[config.mk]
export PLATFORM = asap7
export DESIGN_NAME = uart_program_loader
export DESIGN_NICKNAME = d
export VERILOG_FILES = /design/src/rtl/uart_program_loader.sv
export SDC_FILE = /design/constraint.sdc
export NUM_CORES = 1
export LEC_CHECK = 0
export BUFFER_PORTS_ARGS = -buffer_cell BUFx2_ASAP7_75t_R
export CAP_MARGIN = 5
export CORE_ASPECT_RATIO = 0.5
export CORE_UTILIZATION = 56
export CORNER = BC
export CTS_CLUSTER_SIZE = 10
export DETAILED_ROUTE_END_ITERATION = 12
export GPL_TIMING_DRIVEN = 1
export HOLD_SLACK_MARGIN = 6.0
export PLACE_DENSITY = 0.78
export SLEW_MARGIN = 20
export SYNTH_ARGS = -nofsm -noshare
export SYNTH_HDL_FRONTEND = slang
export SYNTH_SLANG_ARGS = --single-unit
[constraint.sdc]
# times in ps, capacitances in fF
create_clock -name CLK_12MHz -period 254 [get_ports CLK_12MHz]
set_input_delay 38.1 -clock CLK_12MHz [delete_from_list [all_inputs] [get_ports CLK_12MHz]]
set_output_delay 38.1 -clock CLK_12MHz [all_outputs]
set_load 3 [all_outputs]
[src/rtl/uart_program_loader.sv]
// UART program loader: receives a SYNC/LEN/DATA/CSUM framed image, writes it into
// CPU memory from address 0x00 and releases cpu_run only after a checksum-valid load.
//   state        | meaning
//   RX_IDLE      | line idle, waiting for a falling edge
//   RX_START     | half-bit wait, confirm start bit
//   RX_DATA      | sampling 8 data bits, LSB first
//   RX_STOP      | sampling stop bit
//   F_WAIT_SYNC  | CPU held, waiting for 0xA5
//   F_LEN        | next byte is the data length (0 = 256)
//   F_DATA       | writing data bytes into memory
//   F_CSUM       | next byte is judged against the running sum
//   F_RUN        | image valid, CPU running, watching for a new 0xA5
module uart_program_loader #(
  parameter int CLKS_PER_BIT = 104,
  parameter int TIMEOUT_CLKS = 1200000
) (
  input  logic       CLK_12MHz,
  input  logic       RST_n,
  input  logic       UART_RX,
  output logic       mem_we,
  output logic [7:0] mem_addr,
  output logic [7:0] mem_wdata,
  output logic       cpu_run,
  output logic       loading,
  output logic       load_err
);

  localparam int BW = $clog2(CLKS_PER_BIT);
  localparam int TW = $clog2(TIMEOUT_CLKS);

  localparam logic [1:0] RX_IDLE  = 2'd0;
  localparam logic [1:0] RX_START = 2'd1;
  localparam logic [1:0] RX_DATA  = 2'd2;
  localparam logic [1:0] RX_STOP  = 2'd3;

  localparam logic [2:0] F_WAIT_SYNC = 3'd0;
  localparam logic [2:0] F_LEN       = 3'd1;
  localparam logic [2:0] F_DATA      = 3'd2;
  localparam logic [2:0] F_CSUM      = 3'd3;
  localparam logic [2:0] F_RUN       = 3'd4;

  localparam logic [7:0] SYNC_BYTE = 8'hA5;

  logic          r_rx_meta, r_rx_sync;
  logic [1:0]    r_rx_state;
  logic [BW-1:0] r_bit_tmr;
  logic [2:0]    r_bit_idx;
  logic [7:0]    r_shift;
  logic          r_rx_valid, r_frm_err;

  logic [2:0]    r_f_state;
  logic [8:0]    r_cnt;
  logic [7:0]    r_addr, r_sum;
  logic [TW-1:0] r_tmo;
  logic          r_mem_we, r_cpu_run, r_loading, r_load_err;
  logic [7:0]    r_mem_addr, r_mem_wdata;
  logic          w_tmo_fire, w_abort;

  // Synchronizer resets to the idle level so reset release never looks like a start bit.
  always_ff @(posedge CLK_12MHz) begin
    if (!RST_n) begin
      r_rx_meta <= 1'b1;
      r_rx_sync <= 1'b1;
    end else begin
      r_rx_meta <= UART_RX;
      r_rx_sync <= r_rx_meta;
    end
  end

  always_ff @(posedge CLK_12MHz) begin
    if (!RST_n) begin
      r_rx_state <= RX_IDLE;
      r_bit_tmr  <= '0;
      r_bit_idx  <= '0;
      r_shift    <= '0;
      r_rx_valid <= 1'b0;
      r_frm_err  <= 1'b0;
    end else begin
      r_rx_valid <= 1'b0;
      r_frm_err  <= 1'b0;
      case (r_rx_state)
        RX_IDLE: begin
          if (!r_rx_sync) begin
            r_rx_state <= RX_START;
            r_bit_tmr  <= BW'(CLKS_PER_BIT / 2 - 1);
          end
        end
        RX_START: begin
          if (r_bit_tmr == '0) begin
            if (!r_rx_sync) begin
              r_rx_state <= RX_DATA;
              r_bit_tmr  <= BW'(CLKS_PER_BIT - 1);
              r_bit_idx  <= '0;
            end else begin
              r_rx_state <= RX_IDLE;
            end
          end else begin
            r_bit_tmr <= r_bit_tmr - BW'(1);
          end
        end
        RX_DATA: begin
          if (r_bit_tmr == '0) begin
            r_shift   <= {r_rx_sync, r_shift[7:1]};
            r_bit_tmr <= BW'(CLKS_PER_BIT - 1);
            r_bit_idx <= r_bit_idx + 3'd1;
            if (r_bit_idx == 3'd7) r_rx_state <= RX_STOP;
          end else begin
            r_bit_tmr <= r_bit_tmr - BW'(1);
          end
        end
        default: begin
          if (r_bit_tmr == '0) begin
            r_rx_valid <= r_rx_sync;
            r_frm_err  <= !r_rx_sync;
            r_rx_state <= RX_IDLE;
          end else begin
            r_bit_tmr <= r_bit_tmr - BW'(1);
          end
        end
      endcase
    end
  end

  // Inter-byte watchdog: reloaded by every received byte, only counts down mid-frame.
  always_ff @(posedge CLK_12MHz) begin
    if (!RST_n) begin
      r_tmo <= '0;
    end else if (!r_loading || r_rx_valid) begin
      r_tmo <= TW'(TIMEOUT_CLKS - 1);
    end else if (r_tmo != '0) begin
      r_tmo <= r_tmo - TW'(1);
    end
  end

  assign w_tmo_fire = r_loading && (r_tmo == '0) && !r_rx_valid;
  assign w_abort    = r_loading && (r_frm_err || w_tmo_fire);

  always_ff @(posedge CLK_12MHz) begin
    if (!RST_n) begin
      r_f_state   <= F_WAIT_SYNC;
      r_cnt       <= '0;
      r_addr      <= '0;
      r_sum       <= '0;
      r_mem_we    <= 1'b0;
      r_mem_addr  <= '0;
      r_mem_wdata <= '0;
      r_cpu_run   <= 1'b0;
      r_loading   <= 1'b0;
      r_load_err  <= 1'b0;
    end else begin
      r_mem_we <= 1'b0;
      if (w_abort) begin
        r_load_err <= 1'b1;
        r_loading  <= 1'b0;
        r_f_state  <= F_WAIT_SYNC;
      end else if (r_rx_valid) begin
        case (r_f_state)
          F_WAIT_SYNC, F_RUN: begin
            if (r_shift == SYNC_BYTE) begin
              r_load_err <= 1'b0;
              r_cpu_run  <= 1'b0;
              r_loading  <= 1'b1;
              r_addr     <= '0;
              r_sum      <= '0;
              r_f_state  <= F_LEN;
            end
          end
          F_LEN: begin
            r_cnt     <= (r_shift == 8'd0) ? 9'd256 : {1'b0, r_shift};
            r_f_state <= F_DATA;
          end
          F_DATA: begin
            r_mem_we    <= 1'b1;
            r_mem_addr  <= r_addr;
            r_mem_wdata <= r_shift;
            r_sum       <= r_sum + r_shift;
            r_addr      <= r_addr + 8'd1;
            r_cnt       <= r_cnt - 9'd1;
            if (r_cnt == 9'd1) r_f_state <= F_CSUM;
          end
          F_CSUM: begin
            r_loading <= 1'b0;
            if (r_shift == r_sum) begin
              r_cpu_run <= 1'b1;
              r_f_state <= F_RUN;
            end else begin
              r_load_err <= 1'b1;
              r_f_state  <= F_WAIT_SYNC;
            end
          end
          default: r_f_state <= F_WAIT_SYNC;
        endcase
      end
    end
  end

  assign mem_we    = r_mem_we;
  assign mem_addr  = r_mem_addr;
  assign mem_wdata = r_mem_wdata;
  assign cpu_run   = r_cpu_run;
  assign loading   = r_loading;
  assign load_err  = r_load_err;

endmodule

==> results_tabular.tex, run 1 <==
\begin{tabular}{lr}
\hline
Metric & Value \\
\hline
\multicolumn{2}{l}{\textbf{Run status}} \\
\quad Outcome & finished, violations left \\
\quad Failing checks & setup timing \\
\multicolumn{2}{l}{\textbf{Yosys}} \\
\quad Post-Synthesis Cell Area & roughly 73 um\^{}2 \\
\quad Top cell type by total area after synthesis & DFFHQNx1\_ASAP7\_75t\_R \\
\quad Share of flip-flops with an asynchronous set or reset after synthesis & 0\% \\
\quad Ranking of synthesized cells by area & DFFHQNx1\_ASAP7\_75t\_R, OA21x2\_ASAP7\_75t\_R, OA211x2\_ASAP7\_75t\_R \\
\quad Yosys synthesis warning count & 1 \\
\quad Sequential element share of the synthesized area & between 30\% and 40\% \\
\quad Cell variety after synth & 42 \\
\quad Number of storage elements in the synthesis netlist & 93 \\
\quad Number of instances in the synthesized netlist & 566 \\
\quad Mean area per synthesized cell & 0.129 um\^{}2 \\
\quad Most frequently used flop master after synthesis & DFFHQNx1\_ASAP7\_75t\_R \\
\quad Mapped Nets & roughly 570 \\
\quad Synth top area share & 37.3\% \\
\multicolumn{2}{l}{\textbf{Job}} \\
\quad Number of max-cap violations & 0 \\
\multicolumn{2}{l}{\textbf{Setup path}} \\
\quad Launching point of the worst reg2reg path & r\_shift[0] \\
\quad CP Cell Sequence & OR2x2 > FAx1 > FAx1 > MAJx2 > OA221x2 > OR3x1 > XNOR2x2 > AND3x1 > OA31x2 \\
\quad Type of destination of the critical path & flip-flop \\
\quad Buffering stage count on the worst path with inverters included & 0 \\
\quad Crit path max-delay family & adder cells \\
\quad Critical-path top delay cell & DFFHQNx1\_ASAP7\_75t\_R \\
\quad Required time worst endpoint & 295 ps \\
\quad Critical path launch point type & flip-flop \\
\quad CP startpoint & r\_shift[0] \\
\quad Arrival time at the worst endpoint & 295 ps \\
\quad Maximum cell stage delay along the critical path & approximately 41 ps \\
\quad CP max FO & 2 \\
\quad Cell mode on critical path & FAx1\_ASAP7\_75t\_R \\
\quad Category of the most critical setup path & reg2reg \\
\multicolumn{2}{l}{\textbf{Detailed routing}} \\
\quad Number of search-and-repair iterations in the first detailed-routing pass & 4 \\
\quad Count of nets left with antenna violations after detail routing & 0 \\
\quad Vias post-DR & roughly 4900 \\
\quad Wire length on M2 & 515 um \\
\quad Initial DRC count & roughly 110 \\
\quad Wire length reported by the detailed router & 1190 um \\
\quad Drt wl/cell & 1.85 um \\
\quad Post-DR vias/cell & roughly 7.6 \\
\quad Total length of routed M3 wires & 574 um \\
\quad Total M4 wirelength after detailed routing & 84 um \\
\quad Final routed DRC violation total & 0 \\
\multicolumn{2}{l}{\textbf{Clock tree}} \\
\quad Cell chosen for the clock root & BUFx4\_ASAP7\_75t\_R \\
\quad CTS max path bufs & 2 \\
\quad Worst-skew pair later-pin latency & 50 ps \\
\quad Count of instances resized after the clock tree is built & 0 \\
\quad TritonCTS clock tree & built \\
\quad \# H-tree levels & 3 \\
\quad Number of sinks handled by clock tree synthesis & 93 \\
\quad Clock transition at the register clock pins on the worst setup and hold paths after CTS & 22 ps \\
\quad TritonCTS Buffers & 9 \\
\quad Post-CTS setup repair buffer count & 0 \\
\multicolumn{2}{l}{\textbf{Timing}} \\
\quad Clock tree skew after final layout & 4.18 ps \\
\quad Clock period minus worst slack & 254 ps \\
\quad Min Hold Slack & 13.5 ps \\
\quad Final hold viol count & 0 \\
\quad Pins over their slew limit & 0 \\
\quad Fin Setup TNS & -0.0348 ps \\
\quad Final setup vio count & 1 \\
\quad Share of the cycle needed by the critical path after routing & 100\% \\
\quad RSZ-0062 raised after global routing & yes \\
\quad Worst Tran Pin Value & 94.9 ps \\
\quad Max-Slew Margin vs Limit & 70.3\% \\
\quad Worst Setup Slack, final & -0.0348 ps \\
\quad Max frequency & roughly 3.9 GHz \\
\multicolumn{2}{l}{\textbf{Die}} \\
\quad Die outline area & roughly 180 um\^{}2 \\
\quad Core area & about 130 um\^{}2 \\
\quad Standard-cell row count & 29 \\
\quad Number of primary I/O pins & 23 \\
\quad Initial core utilization & 57.7\% \\
\quad Vertical die dimension & 10.1 um \\
\quad Floorplan die width & 18.1 um \\
\multicolumn{2}{l}{\textbf{Finish}} \\
\quad Number of nets in the layout & 587 \\
\quad Fill cell instance count of the final layout & 633 \\
\quad Count of inserted antenna diode cells & 0 \\
\quad Storage element area & 27.1 um\^{}2 \\
\quad Area overhead of the layout relative to synthesis & 6.73\% \\
\quad Total area of multi-input combinational cells & approximately 40 um\^{}2 \\
\quad Ratio of cells with drive above 1 in the final layout & 38.8\% \\
\quad Final core utilization & 61.6\% \\
\multicolumn{2}{l}{\textbf{Global route}} \\
\quad Largest net degree at the start of global routing & 53 \\
\quad Global Route Usage Sum & 8.15\% \\
\quad First-pass GRT wire length & $\sim$2000 um \\
\quad Leftover overflow at the end of global routing & 0 \\
\quad Number of global-route vias before repair & 4483 \\
\multicolumn{2}{l}{\textbf{Power}} \\
\quad Worst IR Drop VDD & $\sim$0.0049 V \\
\quad Leakage power summed over all cells & 56.1 nW \\
\quad Total power per unit cell area & between 10000 and 15000 nW/um\^{}2 \\
\quad Power, Total & roughly 0.0011 W \\
\multicolumn{2}{l}{\textbf{Placement}} \\
\quad Detailed Place HPWL & 815 um \\
\quad Buffers on Ports & 22 \\
\quad Worst slack after detailed placement & -1.98 ps \\
\quad Final weighted congestion in routability-driven placement & 0.550 \\
\multicolumn{2}{l}{\textbf{Min path}} \\
\quad Class of the tightest hold or removal check & in2reg \\
\quad Start point of the worst min-delay path & UART\_RX \\
\hline
\end{tabular}
where the power goes:
part | internal, W | leakage, nW | switching (W) | total (W)
logic | 0.0000306 | 38.6 | 0.0000317 | 0.0000624
registers | 0.000553 | 15.1 | 0.00000917 | 0.000562
clock network | 0.000277 | 2.42 | 0.000197 | 0.000475
cell usage after synthesis (2+ instances only):
master,number
AND4x2_ASAP7_75t_R,4
OR2x2_ASAP7_75t_R,12
OAI22x1_ASAP7_75t_R,3
NAND3x1_ASAP7_75t_R,2
AOI21x1_ASAP7_75t_R,16
OR4x1_ASAP7_75t_R,6
OA21x2_ASAP7_75t_R,47
FAx1_ASAP7_75t_R,2
DFFHQNx1_ASAP7_75t_R,93
AND2x2_ASAP7_75t_R,27
OR3x1_ASAP7_75t_R,10
AO22x1_ASAP7_75t_R,3
AO221x1_ASAP7_75t_R,3
OA31x2_ASAP7_75t_R,2
NAND2x1_ASAP7_75t_R,41
MAJx2_ASAP7_75t_R,3
AND3x1_ASAP7_75t_R,35
NOR2x1_ASAP7_75t_R,21
OA211x2_ASAP7_75t_R,40
BUFx3_ASAP7_75t_R,12
AND3x2_ASAP7_75t_R,2
INVx1_ASAP7_75t_R,61
NOR3x1_ASAP7_75t_R,3
XOR2x2_ASAP7_75t_R,2
BUFx2_ASAP7_75t_R,25
AO21x1_ASAP7_75t_R,27
XNOR2x2_ASAP7_75t_R,22
INVx2_ASAP7_75t_R,2
AND2x4_ASAP7_75t_R,2
AND4x1_ASAP7_75t_R,18
OAI21x1_ASAP7_75t_R,9
cell families after synthesis:
kind of cell	Yosys count	synth area share, %
AND/OR/NAND/NOR	186	24.1
AO/OA/AOI/OAI	156	24.0
buffers and inverters	101	7.98
flip-flops	93	37.3
XOR/XNOR	25	5.53
adder cells (fa/ha/maj)	5	1.10
worst reg2reg max path, stage by stage (launching register included):
cell and delay [ps]:
DFFHQNx1_ASAP7_75t_R 41, OR2x2_ASAP7_75t_R 22, FAx1_ASAP7_75t_R 28, FAx1_ASAP7_75t_R 22, MAJx2_ASAP7_75t_R 26, OA221x2_ASAP7_75t_R 23, OR3x1_ASAP7_75t_R 21, XNOR2x2_ASAP7_75t_R 23
AND3x1_ASAP7_75t_R 20, OA31x2_ASAP7_75t_R 19
timing repair:
item	4_1_cts	5_1_grt
hold endpoints to repair	1	0
endpoints found under the setup margin	1	1
hold buffers	1	0
pin swaps	1	0
cell usage in the layout, fill, tap and decap left out, types with 21 or more instances in the layout:
cell type and count:
BUFx2_ASAP7_75t_R 24, XNOR2x2_ASAP7_75t_R 22, OA21x2_ASAP7_75t_R 47, NOR2x1_ASAP7_75t_R 21, OA211x2_ASAP7_75t_R 40, INVx1_ASAP7_75t_R 61, NAND2x1_ASAP7_75t_R 41, AO21x1_ASAP7_75t_R 27
AND2x2_ASAP7_75t_R 27, AND3x1_ASAP7_75t_R 35, DFFHQNx1_ASAP7_75t_R 93
final timing paths:
path | end | slack (ps) | depth (start not counted)
setup reg to reg | r_sum[7] | -0.03 | 9
setup / recovery | r_sum[7] | -0.03 | 9
hold / removal | r_rx_meta | 14 | 3
hold reg to reg | r_rx_sync | 31 | 1
stage by stage:
step / std cells / instance area, um^2
2_1_floorplan: 566 / 72.8
3_3_place_gp: 628 / 74.9
3_5_place_dp: 628 / 74.9
4_1_cts: 645 / 77.7
5_1_grt: 645 / 77.7
6_report: 645 / 77.7
sequential cells by signal, summed over array words and instances, names as in the netlist, 2 cells and up:
register    count
r_tmo          21
r_cnt           9
mem_addr        8
mem_wdata       8
r_addr          8
r_shift         8
r_sum           8
r_bit_tmr       7
r_bit_idx       3
r_f_state       3
r_rx_state      2
layer usage:
layer | vias to the layer above | share of wire, % | global-route usage, %
M7 | - | 0 | 0
M6 | 0 | 0 | 0
M5 | 0 | 1.7 | 1.61
M4 | 21 | 7.0 | 2.17
M3 | 201 | 48 | 16.3
M2 | 2685 | 43 | 19.4
M1 | 1964 | - | -
final cells by class:
type / count / area share, %
inverters: 63 / 3.59
clock inverters: 1 / 0.150
flip-flops and latches: 93 / 34.9
clock buffers: 15 / 3.30
multi-input cells: 372 / 51.3
repair buffers: 43 / 4.56
well taps: 58 / 2.18
Note: power is estimated with default switching activity, not from simulation.
==> run 2: changes to the inputs <==
==> constraint.sdc (replaced) <==
# times in ps, capacitances in fF
create_clock -name CLK_12MHz -period 200 [get_ports CLK_12MHz]
set_input_delay 30 -clock CLK_12MHz [delete_from_list [all_inputs] [get_ports CLK_12MHz]]
set_output_delay 30 -clock CLK_12MHz [all_outputs]
set_load 3 [all_outputs]
==> run 2 against run 1 <==
Net effect: the run still ends with setup timing unresolved; sequential power rose by 27%; fmax is 1.5% higher; setup slack worse by 50 ps; flip-flop and latch count unchanged; non-clock buffer count is 46 higher; clock skew decreased by 0.32 ps; die area stayed put; global-route usage up 0.28 points; cell area grew 5.1%; sequential share of layout area is 1.7 points lower; first-iteration DRC count is 36% higher; count of clock-buffer cells in the layout is 2 lower.
==> results_tabular.tex, run 2 (synthesis results as in run 1) <==
\begin{tabular}{lr}
\hline
Metric & Value \\
\hline
\multicolumn{2}{l}{\textbf{Detailed routing}} \\
\quad Post-DR vias/cell & 7.25 \\
\quad Count of nets left with antenna violations after detail routing & 0 \\
\quad Vias post-DR & 5012 \\
\quad Wire length reported by the detailed router & 1220 um \\
\quad Initial DRC count & $\sim$150 \\
\quad Drt wl/cell & 1.76 um \\
\quad Number of search-and-repair iterations in the first detailed-routing pass & 4 \\
\quad Final routed DRC violation total & 0 \\
\multicolumn{2}{l}{\textbf{Timing}} \\
\quad Final hold viol count & 0 \\
\quad RSZ-0062 raised after global routing & yes \\
\quad Pins over their slew limit & 0 \\
\quad Clock period minus worst slack & 250 ps \\
\quad Share of the cycle needed by the critical path after routing & 125\% \\
\quad Worst Setup Slack, final & -50.2 ps \\
\quad Min Hold Slack & 17.7 ps \\
\quad Max-Slew Margin vs Limit & 69.8\% \\
\quad Max frequency & $\sim$4 GHz \\
\quad Clock tree skew after final layout & 3.86 ps \\
\quad Final setup vio count & 5 \\
\quad Worst Tran Pin Value & 96.7 ps \\
\multicolumn{2}{l}{\textbf{Setup path}} \\
\quad Cell mode on critical path & FAx1\_ASAP7\_75t\_R \\
\quad CP startpoint & r\_shift[0] \\
\quad Category of the most critical setup path & reg2reg \\
\quad Maximum cell stage delay along the critical path & 40 ps \\
\quad Critical-path top delay cell & DFFHQNx1\_ASAP7\_75t\_R \\
\quad Critical path launch point type & flip-flop \\
\quad Required time worst endpoint & 241 ps \\
\quad Launching point of the worst reg2reg path & r\_shift[0] \\
\quad Type of destination of the critical path & flip-flop \\
\quad CP Cell Sequence & OR2x2 > FAx1 > FAx1 > MAJx2 > OA221x2 > OR3x1 > XNOR2x2 > AND3x1 > OA31x2 \\
\quad CP max FO & 2 \\
\quad Arrival time at the worst endpoint & 291 ps \\
\quad Buffering stage count on the worst path with inverters included & 0 \\
\quad Crit path max-delay family & adder cells \\
\multicolumn{2}{l}{\textbf{Clock tree}} \\
\quad Worst-skew pair later-pin latency & 49 ps \\
\quad CTS max path bufs & 2 \\
\quad Cell chosen for the clock root & BUFx4\_ASAP7\_75t\_R \\
\quad \# H-tree levels & 3 \\
\quad TritonCTS Buffers & 9 \\
\quad TritonCTS clock tree & built \\
\quad Number of sinks handled by clock tree synthesis & 93 \\
\quad Clock transition at the register clock pins on the worst setup and hold paths after CTS & 22 ps \\
\multicolumn{2}{l}{\textbf{Finish}} \\
\quad Post-layout instance area & 81.6 um\^{}2 \\
\quad Flip-flop count of the largest register, all copies and words added & 21 \\
\quad Ratio of cells with drive above 1 in the final layout & 43.6\% \\
\quad Most common library cell in the layout ignoring fill and taps & DFFHQNx1\_ASAP7\_75t\_R \\
\quad Final Instance Count excl. Fillers & roughly 700 \\
\quad Area overhead of the layout relative to synthesis & 12.2\% \\
\quad Registers with the most flip-flops & r\_tmo x21, r\_cnt x9 \\
\quad Count of inserted antenna diode cells & 0 \\
\quad Number of nets in the layout & 633 \\
\quad Register with the most flip-flops & r\_tmo \\
\quad Final core utilization & between 60\% and 70\% \\
\quad Top library cells by usage in the layout, fill and taps aside & DFFHQNx1\_ASAP7\_75t\_R, INVx1\_ASAP7\_75t\_R, BUFx3\_ASAP7\_75t\_R, OA21x2\_ASAP7\_75t\_R, NAND2x1\_ASAP7\_75t\_R \\
\multicolumn{2}{l}{\textbf{Job}} \\
\quad Number of max-cap violations & 0 \\
\multicolumn{2}{l}{\textbf{Run status}} \\
\quad Outcome & finished, violations left \\
\quad Failing checks & setup timing \\
\multicolumn{2}{l}{\textbf{Die}} \\
\quad Floorplan die width & 18.1 um \\
\quad Standard-cell row count & 29 \\
\quad Initial core utilization & $\sim$58\% \\
\quad Core area & between 100 and 150 um\^{}2 \\
\quad Number of primary I/O pins & 23 \\
\quad Die outline area & between 150 and 200 um\^{}2 \\
\quad Vertical die dimension & 10.1 um \\
\multicolumn{2}{l}{\textbf{Global route}} \\
\quad Number of global-route vias before repair & $\sim$4600 \\
\quad First-pass GRT wire length & 2020 um \\
\quad Global Route Usage Sum & under 10\% \\
\quad Leftover overflow at the end of global routing & 0 \\
\quad Largest net degree at the start of global routing & 56 \\
\multicolumn{2}{l}{\textbf{Placement}} \\
\quad Buffers on Ports & 22 \\
\quad Detailed Place HPWL & 865 um \\
\quad Post-DP Area & 79.0 um\^{}2 \\
\quad Final weighted congestion in routability-driven placement & 0.567 \\
\quad Number of placed instances with taps included & 671 \\
\multicolumn{2}{l}{\textbf{Min path}} \\
\quad Class of the tightest hold or removal check & in2reg \\
\quad Start point of the worst min-delay path & UART\_RX \\
\multicolumn{2}{l}{\textbf{Power}} \\
\quad Worst IR Drop VDD & 0.00573 V \\
\quad Total power per unit cell area & 15800 nW/um\^{}2 \\
\quad Leakage power summed over all cells & 61.4 nW \\
\hline
\end{tabular}
## run 2: cell count changes in the layout (fill, tap and decap cells not counted), sizes merged
cell     delta
INV         +1
CKINVDC     +1
BUF        +44
## run 2: what timing repair did
item,in CTS,in global routing
endpoints found under the setup margin,6,8
hold buffers,2,0
pin swaps,3,2
gates resized for setup,0,2
hold endpoints to repair,1,0
setup buffers,2,2
## run 2: where the power goes
part           leakage [nW]  switching [W]  internal [W]  total (W)
sequential             15.1     0.00000883      0.000702   0.000711
clock                  1.69       0.000244      0.000236   0.000480
combinational          44.6      0.0000454     0.0000503  0.0000958
## run 2: metrics by stage
stage | setup WS, ps | TNS (ps) | power, W
after floorplan | -74.5 | -194 | 0.000814
after global routing | -57.3 | -111 | 0.00132
final | -50.2 | -80.1 | 0.00129
after CTS | -49.0 | -75.2 | 0.00129
after global placement | -50.6 | -87.8 | 0.000831
after detailed placement | -52.0 | -98.8 | 0.000832
## run 2: worst paths after layout
kind / endpoint / slack, ps / cells past startpoint
setup / recovery: r_sum[7] / -50 / 9
hold / removal: r_rx_meta / 18 / 4
setup reg to reg: r_sum[7] / -50 / 9
hold reg to reg: r_rx_sync / 30 / 1
## run 2: worst register-to-register path, delay by kind of cell, from the launching register on
kind                     cells  stage delay (ps)
adder cells (fa/ha/maj)      3               75
AND/OR/NAND/NOR              3               62
AO/OA/AOI/OAI                2               42
flip-flops                   1               40
XOR/XNOR                     1               23
## run 2: final cells by class
type                    count  area (um^2)
clock buffers              13         1.78
clock inverters             3        0.467
fillers                   648         44.4
inverters                  63         2.78
multi-input cells         372         40.0
flip-flops and latches     93         27.1
well taps                  58         1.69
repair buffers             89         7.79
## run 2: layer usage
layer  track usage [%]  part of all wire, %  wire (um)
M2                19.8                   43        519
M3                17.1                   48        587
M4                2.07                  7.5         91
M5                1.77                  1.7         21
M6                   0                    0          0
M7                   0                    0          0
==> run 3: changes to the inputs <==
--- a/config.mk
+++ b/config.mk
@@ -7,14 +7,16 @@
 export LEC_CHECK = 0
 export BUFFER_PORTS_ARGS = -buffer_cell BUFx2_ASAP7_75t_R
 export CAP_MARGIN = 5
+export CELL_PAD_IN_SITES_DETAIL_PLACEMENT = 1
+export CELL_PAD_IN_SITES_GLOBAL_PLACEMENT = 1
 export CORE_ASPECT_RATIO = 0.5
-export CORE_UTILIZATION = 56
+export CORE_UTILIZATION = 45
 export CORNER = BC
 export CTS_CLUSTER_SIZE = 10
 export DETAILED_ROUTE_END_ITERATION = 12
 export GPL_TIMING_DRIVEN = 1
 export HOLD_SLACK_MARGIN = 6.0
-export PLACE_DENSITY = 0.78
+export PLACE_DENSITY_LB_ADDON = 0.1
 export SLEW_MARGIN = 20
 export SYNTH_ARGS = -nofsm -noshare
 export SYNTH_HDL_FRONTEND = slang
==> run 3 against run 2 <==
Net effect: the flow still finishes with violations (setup timing); flip-flop and latch count did not move; setup slack got worse by 0.074 ps; core utilization fell by 13 points; final cell count rose by 2.7%; largest cell class unchanged.
==> results_tabular.tex, run 3 (synthesis results as in run 1) <==
\begin{tabular}{lr}
\hline
Metric & Value \\
\hline
\multicolumn{2}{l}{\textbf{Run status}} \\
\quad Outcome & finished, violations left \\
\quad Failing checks & setup timing \\
\multicolumn{2}{l}{\textbf{Detailed routing}} \\
\quad Total length of routed M3 wires & 667 um \\
\quad Drt wl/cell & a little under 2 um \\
\quad Wire length on M2 & 652 um \\
\quad Number of search-and-repair iterations in the first detailed-routing pass & 3 \\
\quad Vias post-DR & 5053 \\
\quad Wire length reported by the detailed router & 1400 um \\
\quad Total M4 wirelength after detailed routing & 69 um \\
\quad Initial DRC count & between 60 and 70 \\
\quad Final routed DRC violation total & 0 \\
\quad Post-DR vias/cell & 7.12 \\
\quad Count of nets left with antenna violations after detail routing & 0 \\
\multicolumn{2}{l}{\textbf{Clock tree}} \\
\quad Worst-skew pair later-pin latency & between 50 and 60 ps \\
\quad Cell chosen for the clock root & BUFx4\_ASAP7\_75t\_R \\
\quad TritonCTS Buffers & 9 \\
\quad \# H-tree levels & 3 \\
\quad CTS max path bufs & 2 \\
\quad Clock transition at the register clock pins on the worst setup and hold paths after CTS & 23 ps \\
\quad TritonCTS clock tree & built \\
\quad Number of sinks handled by clock tree synthesis & slightly above 90 \\
\multicolumn{2}{l}{\textbf{Min path}} \\
\quad Depth of the worst hold-timing path & 4 \\
\quad Class of the tightest hold or removal check & in2reg \\
\multicolumn{2}{l}{\textbf{Job}} \\
\quad Number of max-cap violations & 0 \\
\multicolumn{2}{l}{\textbf{Setup path}} \\
\quad Arrival time at the worst endpoint & a little under 300 ps \\
\quad Category of the most critical setup path & reg2reg \\
\quad Critical path launch point type & flip-flop \\
\quad Required time worst endpoint & 242 ps \\
\quad Number of cells on the worst reg-to-reg path & 9 \\
\quad Type of destination of the critical path & flip-flop \\
\quad CP max FO & 2 \\
\multicolumn{2}{l}{\textbf{Finish}} \\
\quad Most common library cell in the layout ignoring fill and taps & DFFHQNx1\_ASAP7\_75t\_R \\
\quad Number of nets in the layout & 644 \\
\quad Registers with the most flip-flops & r\_tmo x21, r\_cnt x9 \\
\quad Fill cell instance count of the final layout & 1088 \\
\quad Final Instance Count excl. Fillers & 710 \\
\quad Flip-flop count of the largest register, all copies and words added & 21 \\
\quad Register with the most flip-flops & r\_tmo \\
\quad Final core utilization & 52.2\% \\
\quad Area overhead of the layout relative to synthesis & 14.6\% \\
\quad Count of inserted antenna diode cells & 0 \\
\quad Top library cells by usage in the layout, fill and taps aside & DFFHQNx1\_ASAP7\_75t\_R, BUFx3\_ASAP7\_75t\_R, INVx1\_ASAP7\_75t\_R, OA21x2\_ASAP7\_75t\_R, NAND2x1\_ASAP7\_75t\_R \\
\quad Ratio of cells with drive above 1 in the final layout & 44.7\% \\
\multicolumn{2}{l}{\textbf{Timing}} \\
\quad RSZ-0062 raised after global routing & yes \\
\quad Share of the cycle needed by the critical path after routing & 125\% \\
\quad Final hold viol count & 0 \\
\quad Max frequency & 4.00 GHz \\
\quad Pins over their slew limit & 0 \\
\quad Max-Slew Margin vs Limit & 75.8\% \\
\quad Fin Setup TNS & -102 ps \\
\quad Final setup vio count & 5 \\
\quad Worst Setup Slack, final & -50.3 ps \\
\quad Clock period minus worst slack & about 250 ps \\
\quad Worst Tran Pin Value & 77.6 ps \\
\quad Clock tree skew after final layout & 3.86 ps \\
\quad Min Hold Slack & about 15 ps \\
\multicolumn{2}{l}{\textbf{Die}} \\
\quad Die outline area & 220 um\^{}2 \\
\quad Core area & 160 um\^{}2 \\
\quad Standard-cell row count & 33 \\
\quad Number of primary I/O pins & 23 \\
\quad Floorplan die width & 20.0 um \\
\quad Initial core utilization & 45.5\% \\
\quad Vertical die dimension & 11.0 um \\
\multicolumn{2}{l}{\textbf{Power}} \\
\quad Leakage power summed over all cells & 63.7 nW \\
\quad Worst IR Drop VDD & 0.00573 V \\
\quad Total power per unit cell area & between 15000 and 20000 nW/um\^{}2 \\
\multicolumn{2}{l}{\textbf{Global route}} \\
\quad First-pass GRT wire length & 2330 um \\
\quad Number of global-route vias before repair & between 4000 and 5000 \\
\quad Largest net degree at the start of global routing & 58 \\
\quad Leftover overflow at the end of global routing & 0 \\
\quad Global Route Usage Sum & 8.05\% \\
\multicolumn{2}{l}{\textbf{Placement}} \\
\quad Final weighted congestion in routability-driven placement & 0.548 \\
\quad Detailed Place HPWL & 1000 um \\
\quad Worst slack after detailed placement & -53.4 ps \\
\quad Number of placed instances with taps included & 688 \\
\quad Buffers on Ports & 22 \\
\hline
\end{tabular}
[run 3: cell types whose count changed in the layout (fill, tap and decap cells not counted)]
cell / change
OR3x1_ASAP7_75t_R: -1
AND3x2_ASAP7_75t_R: +1
AND3x4_ASAP7_75t_R: -1
OR3x2_ASAP7_75t_R: +1
INVx5_ASAP7_75t_R: +1
INVx3_ASAP7_75t_R: -2
BUFx3_ASAP7_75t_R: +9
CKINVDCx5p33_ASAP7_75t_R: -1
BUFx6f_ASAP7_75t_R: +2
BUFx24_ASAP7_75t_R: +2
[run 3: power breakdown]
group	switching [W]	total (W)	leakage [nW]	internal (W)
registers	0.00000805	0.000710	15.1	0.000702
clock network	0.000256	0.000619	2.50	0.000362
logic	0.0000467	0.0000964	46.1	0.0000497
[run 3: final timing paths]
kind,start,to,slack (ps)
setup / recovery,r_shift[0],r_sum[7],-50
hold / removal,UART_RX,r_rx_meta,15
hold reg to reg,r_rx_meta,r_rx_sync,32
setup reg to reg,r_shift[0],r_sum[7],-50
[run 3: layout make-up]
type	count	area (um^2)	share of cell area (%)
well taps	66	1.92	2.31
inverters	63	2.78	3.34
repair buffers	100	8.86	10.6
multi-input cells	372	39.9	47.9
flip-flops and latches	93	27.1	32.5
clock buffers	15	2.65	3.18
clock inverters	1	0.102	0.122
[run 3: worst max-delay path, cell delays in order (launching register included)]
cell                  delay, ps
DFFHQNx1_ASAP7_75t_R         40
OR2x2_ASAP7_75t_R            21
FAx1_ASAP7_75t_R             27
FAx1_ASAP7_75t_R             22
MAJx2_ASAP7_75t_R            26
OA221x2_ASAP7_75t_R          22
OR3x1_ASAP7_75t_R            20
XNOR2x2_ASAP7_75t_R          23
AND3x1_ASAP7_75t_R           20
OA31x2_ASAP7_75t_R           19
[run 3: routing by layer]
layer | vias up | global-route usage [%] | part of all wire, %
M1 | 2078 | - | -
M2 | 2816 | 19.1 | 46
M3 | 141 | 16.1 | 48
M4 | 18 | 2.45 | 4.9
M5 | 0 | 1.27 | 1.0
M6 | 0 | 0 | 0
M7 | - | 0 | 0
[run 3: timing repair]
item                                    in CTS  in global routing
endpoints found under the setup margin       5                 10
resized for setup                            0                  2
hold endpoints to repair                     1                  0
setup buffers                                1                  5
pin swaps                                    3                  2
hold buffers                                 2                  0
[run 3: through the flow]
stage          total power [W]  instance area, um^2
6_report               0.00143                 83.4
4_1_cts                0.00143                 83.0
5_1_grt                0.00146                 83.4
3_3_place_gp          0.000831                 80.1
3_5_place_dp          0.000832                 80.1
2_1_floorplan         0.000814                 72.9
